<file path="src/rtl/hazard_pkg.sv">
// rtl/hazard_pkg.sv - shared encodings for the hazard controller
package hazard_pkg;

    localparam logic [1:0] FWD_RF  = 2'b00;
    localparam logic [1:0] FWD_WB  = 2'b01;
    localparam logic [1:0] FWD_MEM = 2'b10;

    typedef enum logic {
        IDLE = 1'b0,
        BUSY = 1'b1
    } mduState_e;

endpackage

</file>
<file path="src/rtl/mdu_stall_seq.sv">
// rtl/mdu_stall_seq.sv - holds a multi-cycle MDU op in E for MDU_LAT cycles
module mdu_stall_seq
    import hazard_pkg::*;
#(
    parameter int MDU_LAT = 4
) (
    input  logic clk,
    input  logic reset_n,
    input  logic MdvStartE,
    output logic mdvStall,
    output logic MdvDoneE,
    output logic MdvBusy
);

    localparam int CW = (MDU_LAT > 1) ? $clog2(MDU_LAT) : 1;
    localparam bit MULTI = (MDU_LAT > 1);
    // First cycle is spent in IDLE, so BUSY covers the remaining MDU_LAT-1 cycles.
    localparam logic [CW-1:0] CNT_INIT = MULTI ? CW'(MDU_LAT - 2) : '0;

    mduState_e state;
    logic [CW-1:0] cnt;

    always_ff @(posedge clk or negedge reset_n) begin
        if (!reset_n) begin
            state <= IDLE;
            cnt   <= '0;
        end else begin
            case (state)
                IDLE: begin
                    if (MdvStartE && MULTI) begin
                        state <= BUSY;
                        cnt   <= CNT_INIT;
                    end
                end
                BUSY: begin
                    if (cnt == '0) begin
                        state <= IDLE;
                    end else begin
                        cnt <= cnt - 1'b1;
                    end
                end
                default: begin
                    state <= IDLE;
                    cnt   <= '0;
                end
            endcase
        end
    end

    assign MdvBusy  = (state == BUSY);
    assign mdvStall = ((state == IDLE) && MdvStartE && MULTI) || (MdvBusy && (cnt != '0));
    assign MdvDoneE = ((state == IDLE) && MdvStartE && !MULTI) || (MdvBusy && (cnt == '0));

endmodule

</file>
<file path="src/rtl/hazard_unit_mc.sv">
// rtl/hazard_unit_mc.sv - forwarding, load-use, MDU stall and event counters
module hazard_unit_mc
    import hazard_pkg::*;
#(
    parameter int ADDR_W  = 5,
    parameter int MDU_LAT = 4,
    parameter int CNT_W   = 16
) (
    input  logic              clk,
    input  logic              reset_n,
    input  logic [ADDR_W-1:0] Rs1D,
    input  logic [ADDR_W-1:0] Rs2D,
    input  logic              Rs1UsedD,
    input  logic              Rs2UsedD,
    input  logic [ADDR_W-1:0] Rs1E,
    input  logic [ADDR_W-1:0] Rs2E,
    input  logic [ADDR_W-1:0] RdE,
    input  logic [ADDR_W-1:0] RdM,
    input  logic [ADDR_W-1:0] RdW,
    input  logic              RegWriteM,
    input  logic              RegWriteW,
    input  logic              ResultSrcE0,
    input  logic              MdvStartE,
    input  logic              PCSrcE,
    input  logic              ClrCnt,
    output logic [1:0]        ForwardAE,
    output logic [1:0]        ForwardBE,
    output logic              StallF,
    output logic              StallD,
    output logic              StallE,
    output logic              FlushD,
    output logic              FlushE,
    output logic              FlushM,
    output logic              MdvDoneE,
    output logic              MdvBusy,
    output logic [CNT_W-1:0]  StallCount,
    output logic [CNT_W-1:0]  FlushCount
);

    function automatic logic [1:0] fwdSel(input logic [ADDR_W-1:0] src);
        if (src != '0 && src == RdM && RegWriteM) begin
            return FWD_MEM;
        end else if (src != '0 && src == RdW && RegWriteW) begin
            return FWD_WB;
        end
        return FWD_RF;
    endfunction

    logic loadStall;
    logic mdvStall;

    assign ForwardAE = fwdSel(Rs1E);
    assign ForwardBE = fwdSel(Rs2E);

    assign loadStall = ResultSrcE0 && (RdE != '0) &&
                       ((Rs1UsedD && (Rs1D == RdE)) || (Rs2UsedD && (Rs2D == RdE)));

    mdu_stall_seq #(
        .MDU_LAT(MDU_LAT)
    ) u_seq (
        .clk      (clk),
        .reset_n  (reset_n),
        .MdvStartE(MdvStartE),
        .mdvStall (mdvStall),
        .MdvDoneE (MdvDoneE),
        .MdvBusy  (MdvBusy)
    );

    // Branch flush is masked while an MDU op holds E so the held op is never squashed.
    assign StallF = loadStall | mdvStall;
    assign StallD = loadStall | mdvStall;
    assign StallE = mdvStall;
    assign FlushM = mdvStall;
    assign FlushD = PCSrcE & ~mdvStall;
    assign FlushE = loadStall | (PCSrcE & ~mdvStall);

    always_ff @(posedge clk or negedge reset_n) begin
        if (!reset_n) begin
            StallCount <= '0;
            FlushCount <= '0;
        end else if (ClrCnt) begin
            StallCount <= '0;
            FlushCount <= '0;
        end else begin
            if (StallF && (StallCount != '1)) StallCount <= StallCount + 1'b1;
            if (FlushD && (FlushCount != '1)) FlushCount <= FlushCount + 1'b1;
        end
    end

endmodule

</file>
<file path="config.mk">
export PLATFORM = ihp-sg13g2
export DESIGN_NAME = hazard_unit_mc
export DESIGN_NICKNAME = d
export VERILOG_FILES = /design/src/rtl/hazard_pkg.sv /design/src/rtl/mdu_stall_seq.sv /design/src/rtl/hazard_unit_mc.sv
export SDC_FILE = /design/constraint.sdc
export NUM_CORES = 1
export LEC_CHECK = 0
export BUFFER_PORTS_ARGS = -buffer_cell sg13g2_buf_1
export CAP_MARGIN = 20
export CORE_MARGIN = 20
export CORE_UTILIZATION = 46
export CTS_CLUSTER_DIAMETER = 200
export DETAILED_ROUTE_END_ITERATION = 6
export HOLD_SLACK_MARGIN = 0.06
export PLACE_DENSITY = 0.78
export SLEW_MARGIN = 0
export SYNTH_ARGS = -nofsm -noshare
export SYNTH_HDL_FRONTEND = slang
export SYNTH_HIERARCHICAL = 1
export SYNTH_SLANG_ARGS = --single-unit
</file>
<file path="constraint.sdc">
create_clock -name clk -period 1.34 [get_ports clk]
set_input_delay 0.201 -clock clk [delete_from_list [all_inputs] [get_ports clk]]
set_output_delay 0.201 -clock clk [all_outputs]
set_load 0.01 [all_outputs]
</file>
<file path="ihp-sg13g2_excerpts/config.mk">
# From ihp-sg13g2/config.mk (excerpt)
# A value set with ?= is a default, which the design's own settings replace.
export DONT_USE_CELLS += \
sg13g2_lgcp_1 \
sg13g2_sighold \
sg13g2_slgcp_1 \
sg13g2_dfrbp_2
export IO_PLACER_V ?= Metal2
export IO_PLACER_H ?= Metal3
export CORE_MARGIN ?= 17.5
export PLACE_DENSITY ?= 0.65
export MIN_ROUTING_LAYER    ?= Metal2
export MAX_ROUTING_LAYER    ?= Metal5
</file>
<file path="ihp-sg13g2_excerpts/tech.lef">
# From ihp-sg13g2/lef/sg13g2_tech.lef (excerpt)
LAYER Metal1
  TYPE ROUTING ;
  DIRECTION HORIZONTAL ;
  PITCH 0.42 ;
  WIDTH 0.16 ;
END Metal1
LAYER Metal2
  TYPE ROUTING ;
  DIRECTION VERTICAL ;
  PITCH 0.48 ;
  WIDTH 0.20 ;
END Metal2
LAYER Metal3
  TYPE ROUTING ;
  DIRECTION HORIZONTAL ;
  PITCH 0.42 ;
  WIDTH 0.20 ;
END Metal3
LAYER Metal4
  TYPE ROUTING ;
  DIRECTION VERTICAL ;
  PITCH 0.48 ;
  WIDTH 0.20 ;
END Metal4
LAYER Metal5
  TYPE ROUTING ;
  DIRECTION HORIZONTAL ;
  PITCH 0.42 ;
  WIDTH 0.20 ;
END Metal5
# From ihp-sg13g2/lef/sg13g2_stdcell.lef (excerpt)
SITE CoreSite
  CLASS CORE ;
  SIZE 0.48 BY 3.78 ;
END CoreSite
</file>
<file path="ihp-sg13g2_excerpts/setRC.tcl">
# From ihp-sg13g2/setRC.tcl (excerpt)
# Resistance in kohm and capacitance in pF, per um of wire. Final timing uses extracted values instead.
set_layer_rc -layer Metal2 -resistance 2.53519E-03 -capacitance 1.69121E-04
set_layer_rc -layer Metal3 -resistance 1.54329E-03 -capacitance 1.82832E-04
set_layer_rc -layer Metal4 -resistance 6.31424E-04 -capacitance 1.66454E-04
set_layer_rc -layer Metal5 -resistance 6.84051E-04 -capacitance 8.57431E-05
set_wire_rc -signal -resistance 2.07259E-03 -capacitance 1.73072E-04
set_wire_rc -clock -resistance 2.48603E-03 -capacitance 1.44812E-04
</file>
<file path="ihp-sg13g2_excerpts/cells.lib">
/* An excerpt, not the whole library; the values are those that the flow read. Cells: for some kinds
   of gate, the type with the most instances after synthesis (run 1). Some cells of the worst setup
   path after layout (run 1) are included. Delay tables are given for some arcs of that path, cut to
   the rows and columns near its slews and loads. Of an arc's conditions, only those that set its
   delay on the path are kept. Everything else is left out. */
/* ihp-sg13g2/lib/sg13g2_stdcell_typ_1p20V_25C.lib */
library (sg13g2_stdcell_typ_1p20V_25C) {
  delay_model : table_lookup;
  capacitive_load_unit (1,pf);
  leakage_power_unit : "1pW";
  time_unit : "1ns";
  voltage_unit : "1V";
  nom_temperature : 25;
  nom_voltage : 1.2;
  operating_conditions (sg13g2_stdcell_typ_1p20V_25C) {
    process : 1;
    temperature : 25;
    voltage : 1.2;
  }
  lu_table_template (TIMING_DELAY_7x7ds1) {
    variable_1 : input_net_transition;
    variable_2 : total_output_net_capacitance;
  }
  cell (sg13g2_buf_1) {
    area : 7.2576;
    pin (X) {
      direction : "output";
      function : "A";
      timing () {
        related_pin : "A";
        timing_sense : positive_unate;
        timing_type : combinational;
        cell_rise (TIMING_DELAY_7x7ds1) {
          index_1 ("0.0186, 0.0966, 0.174");
          index_2 ("0.001, 0.0234");
          values ( \
            "0.0497009, 0.115315", \
            "0.0829743, 0.149228", \
            "0.103788, 0.170779" \
          );
        }
      }
    }
    pin (A) {
      direction : "input";
      capacitance : 0.00226339;
    }
  }
  cell (sg13g2_dfrbpq_1) {
    area : 48.9888;
    cell_leakage_power : 510.516;
    pin (Q) {
      direction : "output";
      function : "IQ";
    }
    pin (CLK) {
      direction : "input";
      capacitance : 0.00276968;
    }
    pin (D) {
      direction : "input";
      capacitance : 0.00141962;
    }
    pin (RESET_B) {
      direction : "input";
      capacitance : 0.00508666;
    }
    ff (IQ,IQN) {
      clear : "RESET_B'";
      clocked_on : "CLK";
      next_state : "D";
    }
  }
  cell (sg13g2_mux2_1) {
    area : 18.144;
    pin (X) {
      direction : "output";
      function : "(!S*A0)+(S*A1)";
      timing () {
        related_pin : "S";
        timing_sense : negative_unate;
        timing_type : combinational;
        when : "(A0 * !A1)";
        cell_rise (TIMING_DELAY_7x7ds1) {
          index_1 ("0.0186, 0.0966");
          index_2 ("0.001, 0.0234, 0.039");
          values ( \
            "0.115562, 0.184804, 0.228487", \
            "0.148863, 0.218209, 0.261906" \
          );
        }
      }
    }
    pin (A0) {
      direction : "input";
      capacitance : 0.00278055;
    }
    pin (A1) {
      direction : "input";
      capacitance : 0.00288461;
    }
    pin (S) {
      direction : "input";
      capacitance : 0.00505031;
    }
  }
  cell (sg13g2_nand3_1) {
    area : 9.072;
    pin (Y) {
      direction : "output";
      function : "!(A*B*C)";
      timing () {
        related_pin : "C";
        timing_sense : negative_unate;
        timing_type : combinational;
        cell_fall (TIMING_DELAY_7x7ds1) {
          index_1 ("0.0186, 0.0966");
          index_2 ("0.001, 0.0234, 0.039");
          values ( \
            "0.0571511, 0.192513, 0.285443", \
            "0.0828929, 0.223763, 0.317191" \
          );
        }
      }
    }
    pin (A) {
      direction : "input";
      capacitance : 0.00287977;
    }
    pin (B) {
      direction : "input";
      capacitance : 0.00300949;
    }
    pin (C) {
      direction : "input";
      capacitance : 0.00297917;
    }
  }
  cell (sg13g2_nor2_1) {
    area : 7.2576;
    cell_leakage_power : 82.9235;
    pin (Y) {
      direction : "output";
      function : "!(A+B)";
    }
    pin (A) {
      direction : "input";
      capacitance : 0.00304068;
    }
    pin (B) {
      direction : "input";
      capacitance : 0.00291906;
    }
  }
  cell (sg13g2_nor4_2) {
    area : 21.7728;
    pin (Y) {
      direction : "output";
      function : "!(A+B+C+D)";
      timing () {
        related_pin : "A";
        timing_sense : negative_unate;
        timing_type : combinational;
        cell_rise (TIMING_DELAY_7x7ds1) {
          index_1 ("0.0186, 0.0966, 0.174");
          index_2 ("0.001, 0.0468");
          values ( \
            "0.111204, 0.386114", \
            "0.13666, 0.41212", \
            "0.153314, 0.431654" \
          );
        }
      }
    }
    pin (A) {
      direction : "input";
      capacitance : 0.00575888;
    }
    pin (B) {
      direction : "input";
      capacitance : 0.00571716;
    }
    pin (C) {
      direction : "input";
      capacitance : 0.00567206;
    }
    pin (D) {
      direction : "input";
      capacitance : 0.00553397;
    }
  }
  cell (sg13g2_xnor2_1) {
    area : 14.5152;
    cell_leakage_power : 194.767;
    pin (Y) {
      direction : "output";
      function : "!(A^B)";
    }
    pin (A) {
      direction : "input";
      capacitance : 0.00562179;
    }
    pin (B) {
      direction : "input";
      capacitance : 0.00508831;
    }
  }
  cell (sg13g2_xor2_1) {
    area : 14.5152;
    pin (X) {
      direction : "output";
      function : "(A^B)";
      timing () {
        related_pin : "A";
        timing_sense : positive_unate;
        timing_type : combinational;
        when : "!B";
        cell_fall (TIMING_DELAY_7x7ds1) {
          index_1 ("0.0186, 0.0966, 0.174");
          index_2 ("0.001, 0.0234");
          values ( \
            "0.0876569, 0.14919", \
            "0.116582, 0.179129", \
            "0.136023, 0.200303" \
          );
        }
      }
    }
    pin (A) {
      direction : "input";
      capacitance : 0.00574527;
    }
    pin (B) {
      direction : "input";
      capacitance : 0.00513561;
    }
  }
}
</file>
**Word level (Yosys, flattened, before mapping)**

Cells that the tools add are included.

- Flip-flop bits (word level): 35
- Logic and storage cells: 69
- Output and inout port bits: 44
- Bits of input ports: 45

- Bitwise operators: 5
- Reduce and logical (&&, ||, !) cells: 27
- Mux-type cells: 20
- Equal/unequal tests: 10
- Add/subtract/negate cells: 3

Operator list:

| operator | number |
|---|---|
| $mux 16 | 4 |
| $add 16x1->16 const B | 2 |
| $ne 16x16->1 const B | 2 |
| $eq 5x5->1 | 6 |
| $logic_and 1x1->1 | 17 |
| $mux 2 | 8 |
| $reduce_bool 5->1 | 3 |
| $mux 1 | 6 |
| $reduce_bool 2->1 | 3 |
| $ne 2x2->1 const B | 2 |
| $pmux 2 s2 | 1 |
| $logic_not 2->1 | 1 |
| $logic_or 1x1->1 | 2 |
| $not 1->1 | 2 |
| $or 1x1->1 | 2 |
| $pmux 1 s2 | 1 |
| $reduce_and 2->1 | 1 |
| $sub 2x1->2 const B | 1 |
| $and 1x1->1 | 1 |

**Longest topological paths before layout**

Gate-level depths: netlist (run 1).

- Word-level depth: 8
- Gate-level depth with buffers: 8
- Gate-level depth less buffers: 8

**Hierarchy**

Netlist (run 1), hierarchy kept.

Modules (own cells, without submodules):

| module | times used | seq. area each (µm²) | area each (µm²) | cells an instance |
|---|---|---|---|---|
| hazard_unit_mc | 1 | 1567.6 | 3724.9 | 237 |
| mdu_stall_seq | 1 | 147.0 | 237.7 | 12 |

**Least setup slack after synthesis (run 1)**

OpenSTA, ideal clock, no wires.

- Kind: reg2reg
- Start: reg u_seq.state, in the netlist u_seq/MdvBusy
- End: reg FlushCount[9]
- Setup slack: -0.067 ns
- Data arrival time: 1.284 ns
- Setup time: 0.123 ns
- Required time: 1.217 ns
- Stages on the path, launching flop included: 8
- Period minus slack after synthesis: 1.407 ns
- Buffers on the path: 0
- Path through: dfrbpq_1 -> a21oi_1 -> inv_1 -> nand2_1 -> nor4_1 -> nand4_1 -> xor2_1 -> nor2_1

- Longest elaborated chain between the ends: 7
- Elaborated cells between the ends (all ways): 8
- Classes of those cells: 3 x bitwise; 5 x reduce/logical

Ends and longest elaborated chain:

| item | RTL line | source |
|---|---|---|
| start: declaration | mdu_stall_seq.sv:20 | `mduState_e state;` |
| start signal: assignment | mdu_stall_seq.sv:25 | `state <= IDLE;` |
| start signal: assignment | mdu_stall_seq.sv:31 | `state <= BUSY;` |
| start signal: assignment | mdu_stall_seq.sv:37 | `state <= IDLE;` |
| $not 1->1 | -- |  |
| $logic_and 1x1->1 | -- |  |
| $logic_or 1x1->1 * | mdu_stall_seq.sv:51 | `assign mdvStall = ((state == IDLE) && MdvStartE && MULTI) \|\| (MdvBusy && (cnt != '0));` |
| net FlushM | hazard_unit_mc.sv:33 | `output logic FlushM,` |
| $not 1->1 * | hazard_unit_mc.sv:74 | `assign FlushD = PCSrcE & ~mdvStall;` |
| $and 1x1->1 * | hazard_unit_mc.sv:74 |  |
| $logic_and 1x1->1 * | hazard_unit_mc.sv:86 | `if (FlushD && (FlushCount != '1)) FlushCount <= FlushCount + 1'b1;` |
| $reduce_bool 2->1 (no line) * | -- |  |
| end signal: assignment | hazard_unit_mc.sv:86 |  |
| end: declaration | hazard_unit_mc.sv:37 | `output logic [CNT_W-1:0] FlushCount` |

Mark *: on every way through the listed nets, which the timed path passes. The rest lies on a longest branch.
A chain may end at the register's enable or synchronous reset.

**Worst setup path after layout (run 1)**

- Start: in RdE[0]
- End: reg StallCount[5]

- Longest elaborated chain between the ends: 7
- Elaborated cells between the ends (all ways): 11
- Classes of those cells: 2 x eq/ne; 1 x bitwise; 8 x reduce/logical

Ends and longest elaborated chain:

| item | RTL line | source |
|---|---|---|
| start: declaration | hazard_unit_mc.sv:17 | `input logic [ADDR_W-1:0] RdE,` |
| $eq 5x5->1 | hazard_unit_mc.sv:56 | `((Rs1UsedD && (Rs1D == RdE)) \|\| (Rs2UsedD && (Rs2D == RdE)));` |
| $logic_and 1x1->1 | hazard_unit_mc.sv:56 |  |
| $logic_or 1x1->1 | hazard_unit_mc.sv:56 |  |
| $logic_and 1x1->1 * | hazard_unit_mc.sv:55 | `assign loadStall = ResultSrcE0 && (RdE != '0) &&` |
| $or 1x1->1 * | hazard_unit_mc.sv:70 | `assign StallF = loadStall \| mdvStall;` |
| $logic_and 1x1->1 * | hazard_unit_mc.sv:85 | `if (StallF && (StallCount != '1)) StallCount <= StallCount + 1'b1;` |
| $reduce_bool 2->1 (no line) * | -- |  |
| end signal: assignment | hazard_unit_mc.sv:85 |  |
| end: declaration | hazard_unit_mc.sv:36 | `output logic [CNT_W-1:0] StallCount,` |

Mark *: on every way between the ends. The rest lies on a longest branch, timed or not.

**Use of the excerpt's cells after synthesis (run 1)**

Cells by type:

| library cell | number | total area (µm²) |
|---|---|---|
| dfrbpq_1 | 35 | 1714.6 |
| nor2_1 | 27 | 196.0 |
| xnor2_1 | 23 | 333.8 |
| xor2_1 | 22 | 319.3 |
| nand3_1 | 21 | 190.5 |
| mux2_1 | 7 | 127.0 |
| buf_1 | 7 | 50.8 |
| other types (19) | 107 | 1030.5 |
| total | 249 | 3962.6 |

**Slew, load and delay along the final worst setup path (run 1)**

Loads are pin plus wire capacitance. Wire resistance can move a delay away from a plain table lookup.

- Kind: in2reg
- Input arrival: 0.2010 ns

Arcs:

| library cell | pins | edge in and out | input wire delay (ns) | input transition (ns) | load (pF) | arc delay (ns) | output arrival (ns) |
|---|---|---|---|---|---|---|---|
| buf_1 | A to X | fall to fall | 0.0000 | 0.0001 | 0.0157 | 0.0809 | 0.2820 |
| xor2_1 | A to X | fall to fall | 0.0001 | 0.0566 | 0.0123 | 0.1330 | 0.4151 |
| nor4_2 | A to Y | fall to rise | 0.0003 | 0.0911 | 0.0062 | 0.1660 | 0.5814 |
| a22oi_1 | A2 to Y | rise to fall | 0.0000 | 0.1173 | 0.0101 | 0.1267 | 0.7081 |
| buf_1 | A to X | fall to fall | 0.0001 | 0.0899 | 0.0062 | 0.0958 | 0.8040 |
| o21ai_1 | A2 to Y | fall to rise | 0.0001 | 0.0304 | 0.0107 | 0.1320 | 0.9360 |
| buf_4 | A to X | rise to rise | 0.0001 | 0.1372 | 0.0395 | 0.1602 | 1.0962 |
| buf_1 | A to X | rise to rise | 0.0008 | 0.0578 | 0.0076 | 0.0860 | 1.1830 |
| nand3_1 | C to Y | rise to fall | 0.0001 | 0.0410 | 0.0065 | 0.0984 | 1.2816 |
| mux2_1 | S to X | fall to rise | 0.0000 | 0.0829 | 0.0048 | 0.1547 | 1.4364 |

- Data arrival time: 1.4364 ns
- Required time: 1.4431 ns
- Setup slack: 0.0067 ns

==> reports/summary.txt, run 1 <==
Status: finished, final reports clean
I/O pins: 89
GP Congestion: 0.531
Setup Skew: 3.84 ps
Cell taking the most area after synthesis: dfrbpq_1
Routed wire length: 9030 microns
End of the worst hold path: u_seq/cnt[1]
Gr usage total: 6.87%
Uppermost layer routed: Metal4
CP Data Required Time: 1440 ps
# Taps: 0
Mapped Nets: 294
Clock Latency Late Sink: 220 ps
Initial antenna violation count: 0
Avg Inst Size Synth: 15.9 sq um
Worst-path clk slew: 40 ps
Sequential share of the synthesized area: 43.3%
Combinational power share: 26.1%
Cells after Synth: 249
Pin count of the biggest net entering global routing: 9
Min Clock Period, post-route: 1330 ps
Top-count cell post-synth: dfrbpq_1
Final setup fails: 0
DRC viols: 0
Max-fanout violation count: 0
Fmax: 750 MHz
Crit-path max FO: 8
Sw frac: 24.8%
Root Driver: buf_4
Post-synthesis simple-gate area fraction: 25.7%
Die area: 0.0176 sq mm
VDD IR-drop max: 3.64 mV
FF-to-FF setup slack: 7 ps
Vias in the first global route: 2092
CP Launch Type: primary input
Slew Viols, Final: 0
Worst r2r dst: StallCount[5]
Synth top area share: 43.3%
Synth warnings: 4
Period utilisation layout: 99.5%
Crit. End Element: register
WHS Path Cells: 3
Port buffer count: 88
Top FF cell, synth: dfrbpq_1
Cell area power density: 542 mW/mm^2
Reg-to-reg critical path startpoint: StallCount[2]
Row count: 23
Share of layout cells above drive strength 1: 7.63%
Main combinational cell family by area after synthesis: simple AND/OR/NAND/NOR gates
Switching power of the nets: 0.692 mW
Final hold vios: 0
Crit Path Class: in -> reg
Iter 0 DRT Violations: 113
Metal4 WL post-DR: 128 microns
First drt pass iteration count: 4
CTS sink cnt: 35
Die Y: 133 microns
Wire length per cell: 23.0 microns
Remaining Overflow, GRT: 0
DP HPWL: 7460 microns
Tot Pwr: 2.79 mW
Initial Util: 49.2%
Syn-to-layout area delta: 30.0%
# diodes: 0
Clk pwr share: 18.0%
Vias per cell: 5.46
Worst path arrival time: 1440 ps
Placeable Area: 0.00805 sq mm
Leakage: 199 nW
Synth cell types: 26
Vias: 2146
Final Util: 64.0%
Multiplexer share of the synthesized area: 3.21%
Top cells by area, synth: dfrbpq_1 43%, xnor2_1 8.4%, xor2_1 8.1%
Worst Reg-to-Reg Cells: 9
HP Start: MdvStartE
Synth Register Bits: 35
Post-synthesis compound-gate area fraction: 7.74%
Actual transition at the worst max-transition pin: 252 ps
Cell area after synthesis: 0.00396 sq mm
CTS max path bufs: 2
H-tree depth: 3
XOR/XNOR share of the synthesized area: 16.5%
Synth top cells by count: 35 x dfrbpq_1, 27 x nor2_1, 23 x xnor2_1
Final nets: 435
Placed cell count: 373
Wire length of the first global-routing pass: 13400 microns
Metal2 wire length: 5570 microns
Worst slew margin: 90.0%
Die width: 133 microns
Hold Path Class: in -> reg
Internal power: 2.10 mW
Cts bufs inserted: 9
Antenna-violating nets left: 0
CTS tree: built
Seq pwr share: 55.9%
Max Cap Viol: 0
Finished Layout Cells: 393
Routed wl Metal3: 3330 microns
power groups by stage:
stage | logic (mW) | registers [mW] | clock network (mW)
2_1_floorplan | 0.327 | 1.60 | 0
3_3_place_gp | 0.670 | 1.58 | 0
3_5_place_dp | 0.688 | 1.58 | 0
4_1_cts | 0.690 | 1.56 | 0.518
5_1_grt | 0.796 | 1.57 | 0.556
6_report | 0.730 | 1.56 | 0.504
routing by layer:
| layer | vias to the layer above | GRT usage [%] |
|---|---|---|
| Metal1 | 1162 | - |
| Metal2 | 948 | 19.3 |
| Metal3 | 36 | 9.46 |
| Metal4 | 0 | 0 |
| Metal5 | - | 0 |
per-stage QoR:
| stage | hold slack, ps | area (sq um) | TNS (ps) | setup WS (ps) |
|---|---|---|---|---|
| after CTS | 217 | 5060 | 0 | 11.5 |
| after global routing | 216 | 5150 | -110 | -38.4 |
| after detailed placement | 321 | 4900 | -468 | -85.2 |
| after global placement | 309 | 4900 | -239 | -40.6 |
| final | 214 | 5150 | 0 | 6.68 |
| after floorplan | 292 | 3970 | 0 | 8.49 |
registers in the layout, summed over array words and instances (netlist names):
register	cells
FlushCount	16
StallCount	16
u_seq/cnt	2
u_seq/MdvBusy	1
worst max-delay path, stage by stage:
cell,delay [ps]
buf_1,80
xor2_1,130
nor4_2,170
a22oi_1,130
buf_1,100
o21ai_1,130
buf_4,160
buf_1,90
nand3_1,100
mux2_1,150
logic make-up after synthesis:
family / count (synthesis)
AOI/OAI and AO/OA: 28
buffers and inverters: 22
and+or+nand+nor: 112
muxes: 7
DFF: 35
xor gates and xnor gates: 45
final cells by class:
cell class | count | area (sq um)
Fill cell | 444 | 2900
Multi-Input combinational cell | 192 | 2160
Sequential cell | 35 | 1710
Timing Repair Buffer | 138 | 1040
Clock buffer | 9 | 131
Inverter | 14 | 76.2
Clock inverter | 5 | 27.2
repair_timing:
action	4_1_cts	5_1_grt
hold buffers	0	0
setup buffers	1	5
setup endpoints to repair	4	21
resized for setup	0	8
pin swaps	1	6
gates cloned	0	0
cell usage in the layout, fill, tap and decap left out, types with 11 or more instances in the layout:
cell	n
and2_1	12
buf_4	11
xor2_1	22
inv_1	19
dfrbpq_1	35
nand3_1	21
nor2_1	26
buf_1	131
nand4_1	11
xnor2_1	23
worst max-delay path by stage:
| stage | from | end | depth (start not counted) |
|---|---|---|---|
| after global placement | RdE[0] | StallCount[11] | 8 |
| after floorplan | StallCount[0] | StallCount[13] | 7 |
| after CTS | StallCount[2] | StallCount[1] | 9 |
| after detailed placement | RdE[0] | StallCount[1] | 9 |
| final | RdE[0] | StallCount[5] | 10 |
| after global routing | RdE[0] | StallCount[5] | 10 |
Note: power is estimated with default switching activity, not from simulation.
==> run 2: changes to the inputs <==
--- a/config.mk
+++ b/config.mk
@@ -8,7 +8,7 @@
 export BUFFER_PORTS_ARGS = -buffer_cell sg13g2_buf_1
 export CAP_MARGIN = 20
 export CORE_MARGIN = 20
-export CORE_UTILIZATION = 46
+export CORE_UTILIZATION = 48
 export CTS_CLUSTER_DIAMETER = 200
 export DETAILED_ROUTE_END_ITERATION = 6
 export HOLD_SLACK_MARGIN = 0.06
@@ -16,5 +16,4 @@
 export SLEW_MARGIN = 0
 export SYNTH_ARGS = -nofsm -noshare
 export SYNTH_HDL_FRONTEND = slang
-export SYNTH_HIERARCHICAL = 1
 export SYNTH_SLANG_ARGS = --single-unit
==> run 2 against run 1 <==
Against the previous run:
- critical path depth is 2 lower
- non-clock buffer count is 3 lower
- via count is 22% higher
- power is 0.57% higher
- fmax is 2.2% higher
- flip-flop and latch count stayed put
- synthesized cell count is 28% higher
- critical path type is now in -> out
- register-to-register slack better by 50 ps
- sequential power hardly changed
- worst hold slack worse by 19 ps
- die area is 10% higher
- setup slack better by 29 ps
- highest routed layer unchanged
==> reports/summary.txt, run 2 <==
Status: finished, final reports clean
Routed wire length: 10400 microns (+15%)
Synth cell types: 34 (+31%)
Fin Setup TNS: 0 ps (unchanged)
Cells after Synth: 318 (+28%)
Final setup fails: 0 (unchanged)
Avg Inst Size Synth: 14.9 sq um (-6.5%)
Fin Hold WS: 195 ps (-18.9 ps)
Actual transition at the worst max-transition pin: 228 ps (-24.0 ps)
Top-count cell post-synth: dfrbpq_1
I/O pins: 89 (unchanged)
Gr usage total: 7.32% (+0.45 points)
Die width: 139 microns (+4.9%)
Worst Reg-to-Reg Cells: 7 (-2)
Synth Register Bits: 35 (unchanged)
Cell taking the most area after synthesis: dfrbpq_1
Post-synthesis simple-gate area fraction: 31.7% (+5.9 points)
End of the worst hold path: u_seq.cnt[1]
Main combinational cell family by area after synthesis: simple AND/OR/NAND/NOR gates
Die Y: 139 microns (+4.9%)
Wire length of the first global-routing pass: 16200 microns (+21%)
CTS sink cnt: 35 (unchanged)
Placeable Area: 0.00934 sq mm (+16%)
Synth top area share: 36.2% (-7.0 points)
Wire length per cell: 23.2 microns (+1.0%)
Top FF cell, synth: dfrbpq_1
Uppermost layer routed: Metal4
Initial antenna violation count: 0 (unchanged)
Cell area after synthesis: 0.00473 sq mm (+19%)
Multiplexer share of the synthesized area: 6.14% (+2.9 points)
Period utilisation layout: 97.4% (-2.1 points)
Leakage: 245 nW (+23%)
Top cells by area, synth: dfrbpq_1 36%, mux2_1 6.1%, xnor2_1 6.1%
Reg-to-reg critical path startpoint: StallCount[10]
# diodes: 0 (unchanged)
Syn-to-layout area delta: 21.9%
DRC viols: 0 (unchanged)
XOR/XNOR share of the synthesized area: 9.82% (-6.7 points)
CTS tree: built
Top flop regs: FlushCount (16), StallCount (16), u_seq.cnt (2)
Sequential share of the synthesized area: 36.2% (-7.0 points)
Max Cap Viol: 0 (unchanged)
Min Clock Period, post-route: 1300 ps (-28.7 ps)
Max-fanout violation count: 0 (unchanged)
Fmax: 766 MHz (+2.2%)
Share of layout cells above drive strength 1: 8.48% (+0.85 points)
Slew Viols, Final: 0 (unchanged)
CP Data Required Time: 1140 ps (-300 ps)
Worst path arrival time: 1100 ps (-340 ps)
Mapped Nets: 363 (+23%)
Port buffer count: 88 (unchanged)
Worst slew margin: 90.9% (+0.96 points)
Vias per cell: 5.82 (+6.6%)
Antenna-violating nets left: 0 (unchanged)
Routed wl Metal3: 4530 microns (+36%)
Metal4 WL post-DR: 213 microns (+66%)
Row count: 25 (+8.7%)
H-tree depth: 3 (unchanged)
Synth top cells by count: 35 x dfrbpq_1, 26 x nand3_1, 26 x nor2_1
Worst-path clk slew: 40 ps (about the same)
Remaining Overflow, GRT: 0 (unchanged)
FF-to-FF setup slack: 60 ps (+50 ps)
Cell area power density: 487 mW/mm^2 (-10%)
Final hold vios: 0 (unchanged)
First drt pass iteration count: 4 (unchanged)
Crit-path max FO: 8 (unchanged)
CTS Hold Bufs: 0 (unchanged)
Hold Path Class: in -> reg
Pre-CTS setup slack: -6.78 ps (+78.5 ps)
Die area: 0.0194 sq mm (+10%)
Worst r2r dst: StallCount[5]
VDD IR-drop max: 6.27 mV (+72%)
Cts bufs inserted: 9 (unchanged)
# Taps: 0 (unchanged)
CTS max path bufs: 2 (unchanged)
WHS Path Cells: 3 (unchanged)
DP HPWL: 8660 microns (+16%)
CP Launch Type: primary input
Vias: 2609 (+22%)
Tot Pwr: 2.81 mW (+0.57%)
Setup Skew: 6.86 ps (+3.02 ps)
Iter 0 DRT Violations: 163 (+44%)
Vias in the first global route: 2607 (+25%)
GP Congestion: 0.602 (+13%)
Initial Util: 50.6% (+1.4 points)
Synth warnings: 1 (-3)
Commonest non-fill, non-tap cells in the layout: 120 x buf_1, 31 x dfrbpq_1, 26 x nor2_1, 26 x nand3_1, 23 x nand4_1
Pin count of the biggest net entering global routing: 9 (unchanged)
Commonest non-fill, non-tap cell in the layout: buf_1
Final nets: 490 (+13%)
Root Driver: buf_4
Final worst setup slack: 35.3 ps (+28.7 ps)
Crit. End Element: primary output
Clock Latency Late Sink: 220 ps (about the same)
Crit Path Class: in -> out
HP Start: MdvStartE
Metal2 wire length: 5650 microns (+1.5%)
Post-synthesis compound-gate area fraction: 9.55% (+1.8 points)
## run 2: changes by cell type in the layout (fill, tap and decap cells not counted), moves of 7 or more
cell | previous run | this run
o21ai_1 | 6 | 22
nand4_1 | 11 | 23
buf_1 | 131 | 120
nor2b_1 | 9 | 19
xor2_1 | 22 | 12
mux2_1 | 7 | 16
and2_1 | 12 | 4
a21oi_1 | 8 | 15
## run 2: power breakdown
part | internal (mW) | switching [mW]
sequential | 1.53 | 0.0487
clock | 0.257 | 0.239
combinational | 0.300 | 0.430
total | 2.09 | 0.718
## run 2: worst max path at each step
stage                     end  depth (start not counted)           from
6_report               FlushE                          8         RdE[3]
5_1_grt                StallD                          8         RdE[3]
4_1_cts                StallF                          8         RdE[3]
3_5_place_dp    StallCount[5]                          8         RdE[3]
3_3_place_gp           StallF                          8         RdE[3]
2_1_floorplan  StallCount[11]                          6  StallCount[0]
## run 2: cell families after synthesis
group,Yosys count
AND/OR/NAND/NOR,153
AO/OA/AOI/OAI,46
buffers and inverters,36
XOR/XNOR,32
multiplexers,16
flip-flops,35
## run 2: area by class of cell
type | count | area (sq um)
Timing Repair Buffer | 135 | 1070
Sequential cell | 35 | 1720
Inverter | 17 | 94.3
Multi-Input combinational cell | 247 | 2730
Clock buffer | 9 | 131
Fill cell | 523 | 3580
Clock inverter | 5 | 27.2
## run 2: stage by stage
step / instance area, sq um / utilization (%) / instances
floorplan: 4730 / - / 318
global placement: 5530 / 59.2 / 430
detailed placement: 5530 / 59.2 / 430
CTS: 5710 / 61.1 / 446
global route: 5770 / 61.7 / 448
finish: 5770 / 61.7 / 448
## run 2: critical path, cell delays in order
cell and delay (ps):
buf_1 100, xor2_1 130, nor4_2 160, a22oi_1 120
buf_8 110, nand2b_2 120, o21ai_1 50, buf_2 100
## run 2: layer usage
metal	global-route usage (%)	vias to the layer above
Metal1	-	1419
Metal2	19.3	1136
Metal3	11.1	54
Metal4	0	0
Metal5	0	-
## run 2: what timing repair did
action / CTS / global route
setup endpoints to repair: 8 / 23
setup buffers: 2 / 2
pin swaps: 2 / 6
resized for setup: 0 / 12
==> run 3: changes to the inputs <==
--- a/config.mk
+++ b/config.mk
@@ -7,12 +7,14 @@
 export LEC_CHECK = 0
 export BUFFER_PORTS_ARGS = -buffer_cell sg13g2_buf_1
 export CAP_MARGIN = 20
+export CELL_PAD_IN_SITES_DETAIL_PLACEMENT = 0
+export CELL_PAD_IN_SITES_GLOBAL_PLACEMENT = 2
 export CORE_MARGIN = 20
-export CORE_UTILIZATION = 48
+export CORE_UTILIZATION = 30
 export CTS_CLUSTER_DIAMETER = 200
 export DETAILED_ROUTE_END_ITERATION = 6
 export HOLD_SLACK_MARGIN = 0.06
-export PLACE_DENSITY = 0.78
+export PLACE_DENSITY_LB_ADDON = 0.1
 export SLEW_MARGIN = 0
 export SYNTH_ARGS = -nofsm -noshare
 export SYNTH_HDL_FRONTEND = slang
==> run 3 against run 2 <==
Against the previous run:
- clock power rose by 7.1%
- critical path depth did not move
- non-clock buffer count rose by 21
- die area rose by 41%
- utilization fell by 22 points
- first-iteration DRC count fell by 26%
- flip-flop and latch count did not move
- sequential power barely moved
- design area rose by 3.5%
- global-route usage fell by 1.4 points
- combinational power rose by 15%
- largest cell class unchanged
- largest power group unchanged
- highest routed layer unchanged
==> reports/summary.txt, run 3 (synthesis gave the netlist of run 2 again) <==
Placed cell count: 443 (+3.0%)
Routed wire length: 11600 microns (+11%)
# Taps: 0 (unchanged)
CP Data Required Time: 1140 ps (about the same)
Final nets: 511 (+4.3%)
DP HPWL: 9430 microns (+8.9%)
Cts bufs inserted: 9 (unchanged)
Tot Pwr: 2.95 mW (+4.9%)
GP Congestion: 0.527 (-12%)
Cell class contributing the biggest share of worst-path delay: buffers and inverters
H-tree depth: 3 (unchanged)
Actual transition at the worst max-transition pin: 238 ps (+9.97 ps)
Clock Latency Late Sink: 230 ps (about the same)
Fin Setup TNS: 0 ps (unchanged)
First drt pass iteration count: 4 (unchanged)
CTS Hold Bufs: 0 (unchanged)
GRT busiest layer: Metal2
Leakage: 590 nW (+140%)
Fillcell total: 1019 (+95%)
Worst-path clk slew: 40 ps (about the same)
Hold Path Class: in -> reg
Row count: 32 (+28%)
Final Util: 39.4% (-22 points)
Setup Skew: 5.78 ps (-1.07 ps)
Pre-CTS setup slack: 12.5 ps (+19.3 ps)
CTS tree: built
Worst Reg-to-Reg Cells: 7 (unchanged)
Final setup fails: 0 (unchanged)
Final worst setup slack: 59.9 ps (+24.6 ps)
Vias in the first global route: 2738 (+5.0%)
Syn-to-layout area delta: 26.2%
Worst r2r dst: FlushCount[11]
Critical path cell sequence: buf_1 > xor2_1 > nor4_1 > a22oi_1 > buf_8 > nand2b_2 > o21ai_1 > buf_2
Placeable Area: 0.0152 sq mm (+62%)
Metal2 Use GR: 14.9% (-4.4 points)
Crit-path max FO: 5 (-3)
Crit. End Element: primary output
Metal4 usage: 0% (unchanged)
Wire length per cell: 24.7 microns (+6.4%)
Worst path arrival time: 1080 ps (-20 ps)
Die width: 166 microns (+19%)
Critical path launch point: RdE[2]
Slowest-stage cell, CP: nor4_1
FF-to-FF setup slack: 70 ps (about the same)
Max Cap Viol: 0 (unchanged)
GRT Metal3 Usage: 9.32% (-1.7 points)
Vias per cell: 5.63 (-3.3%)
Remaining Overflow, GRT: 0 (unchanged)
Die Y: 166 microns (+19%)
Bufs and invs on worst path: 3 (unchanged)
CTS max path bufs: 2 (unchanged)
Slowest stage delay, CP: 160 ps (about the same)
Finished Layout Cells: 469 (+4.7%)
Initial antenna violation count: 0 (unchanged)
I/O pins: 89 (unchanged)
Iter 0 DRT Violations: 120 (-26%)
Initial Util: 31.2% (-19 points)
# diodes: 0 (unchanged)
CTS sink cnt: 35 (unchanged)
Period utilisation layout: 95.5% (-1.8 points)
Critical path depth: 8 (unchanged)
Share of layout cells above drive strength 1: 10.0% (+1.5 points)
Die area: 0.0274 sq mm (+41%)
Pin count of the biggest net entering global routing: 9 (unchanged)
Cell area power density: 494 mW/mm^2 (+1.3%)
Root Driver: buf_4
Port buffer count: 88 (unchanged)
Top flop regs: FlushCount (16), StallCount (16), u_seq.cnt (2)
Slew Viols, Final: 0 (unchanged)
Antenna-violating nets left: 0 (unchanged)
Final hold vios: 0 (unchanged)
Min Clock Period, post-route: 1280 ps (-24.6 ps)
CP Launch Type: primary input
Crit Path Class: in -> out
Status: finished, final reports clean
Commonest non-fill, non-tap cells in the layout: 134 x buf_1, 33 x dfrbpq_1, 26 x nor2_1, 26 x nand3_1, 23 x nand4_1
Reg-to-reg critical path startpoint: FlushCount[0]
Max-fanout violation count: 0 (unchanged)
Worst slew margin: 90.5% (-0.40 points)
Commonest non-fill, non-tap cell in the layout: buf_1
Worst Setup EP: FlushE
VDD IR-drop max: 6.77 mV (+8.0%)
Fmax: 781 MHz (+1.9%)
DRC viols: 0 (unchanged)
Gr usage total: 5.90% (-1.4 points)
RSZ-0062 raised after global routing: true
Vias: 2640 (+1.2%)
Wire length of the first global-routing pass: 18100 microns (+12%)
==> run 3: layer usage <==
| metal | wire (microns) | vias to the layer above |
|---|---|---|
| Metal5 | 0 | - |
| Metal4 | 121 | 0 |
| Metal3 | 5150 | 16 |
| Metal2 | 6300 | 1164 |
| Metal1 | - | 1460 |
==> run 3: power breakdown <==
part | switching (mW) | internal (mW)
Combinational | 0.458 | 0.382
Sequential | 0.0424 | 1.53
Clock | 0.273 | 0.257
Total | 0.774 | 2.17
==> run 3: how the worst min path moves through the flow <==
stage,from,endpoint,cells after the start
6_report,MdvStartE,u_seq.cnt[1],3
5_1_grt,MdvStartE,u_seq.cnt[1],3
4_1_cts,MdvStartE,u_seq.cnt[1],3
3_5_place_dp,FlushCount[8],FlushCount[8],2
3_3_place_gp,FlushCount[8],FlushCount[8],2
2_1_floorplan,u_seq.cnt[0],u_seq.cnt[0],1
==> run 3: per-stage QoR <==
stage                     hold slack (ps)  instance area [sq um]
after floorplan                       279                   4730
after global placement                292                   5650
after detailed placement              292                   5650
after CTS                             137                   5820
after global routing                  157                   5970
final                                 152                   5970
==> run 3: timing repair <==
item,CTS,global route
endpoints found under the setup margin,4,20
gates resized for setup,2,17
pin swaps,2,12
setup buffers,1,11
cloned,0,0
==> run 3: worst min-delay path, delay by kind of cell <==
family / cells / cell delay, ps
AO/OA/AOI/OAI: 1 / 40
buffers and inverters: 1 / 70
AND/OR/NAND/NOR: 1 / 40
==> run 3: final cells by class <==
| type | count | area [sq um] | share of cell area, % |
|---|---|---|---|
| inverters | 17 | 94.3 | 1.58 |
| multi-input cells | 247 | 2750 | 46.0 |
| repair buffers | 156 | 1250 | 21.0 |
| clock buffers | 9 | 131 | 2.19 |
| clock inverters | 5 | 27.2 | 0.456 |
| flip-flops and latches | 35 | 1720 | 28.8 |
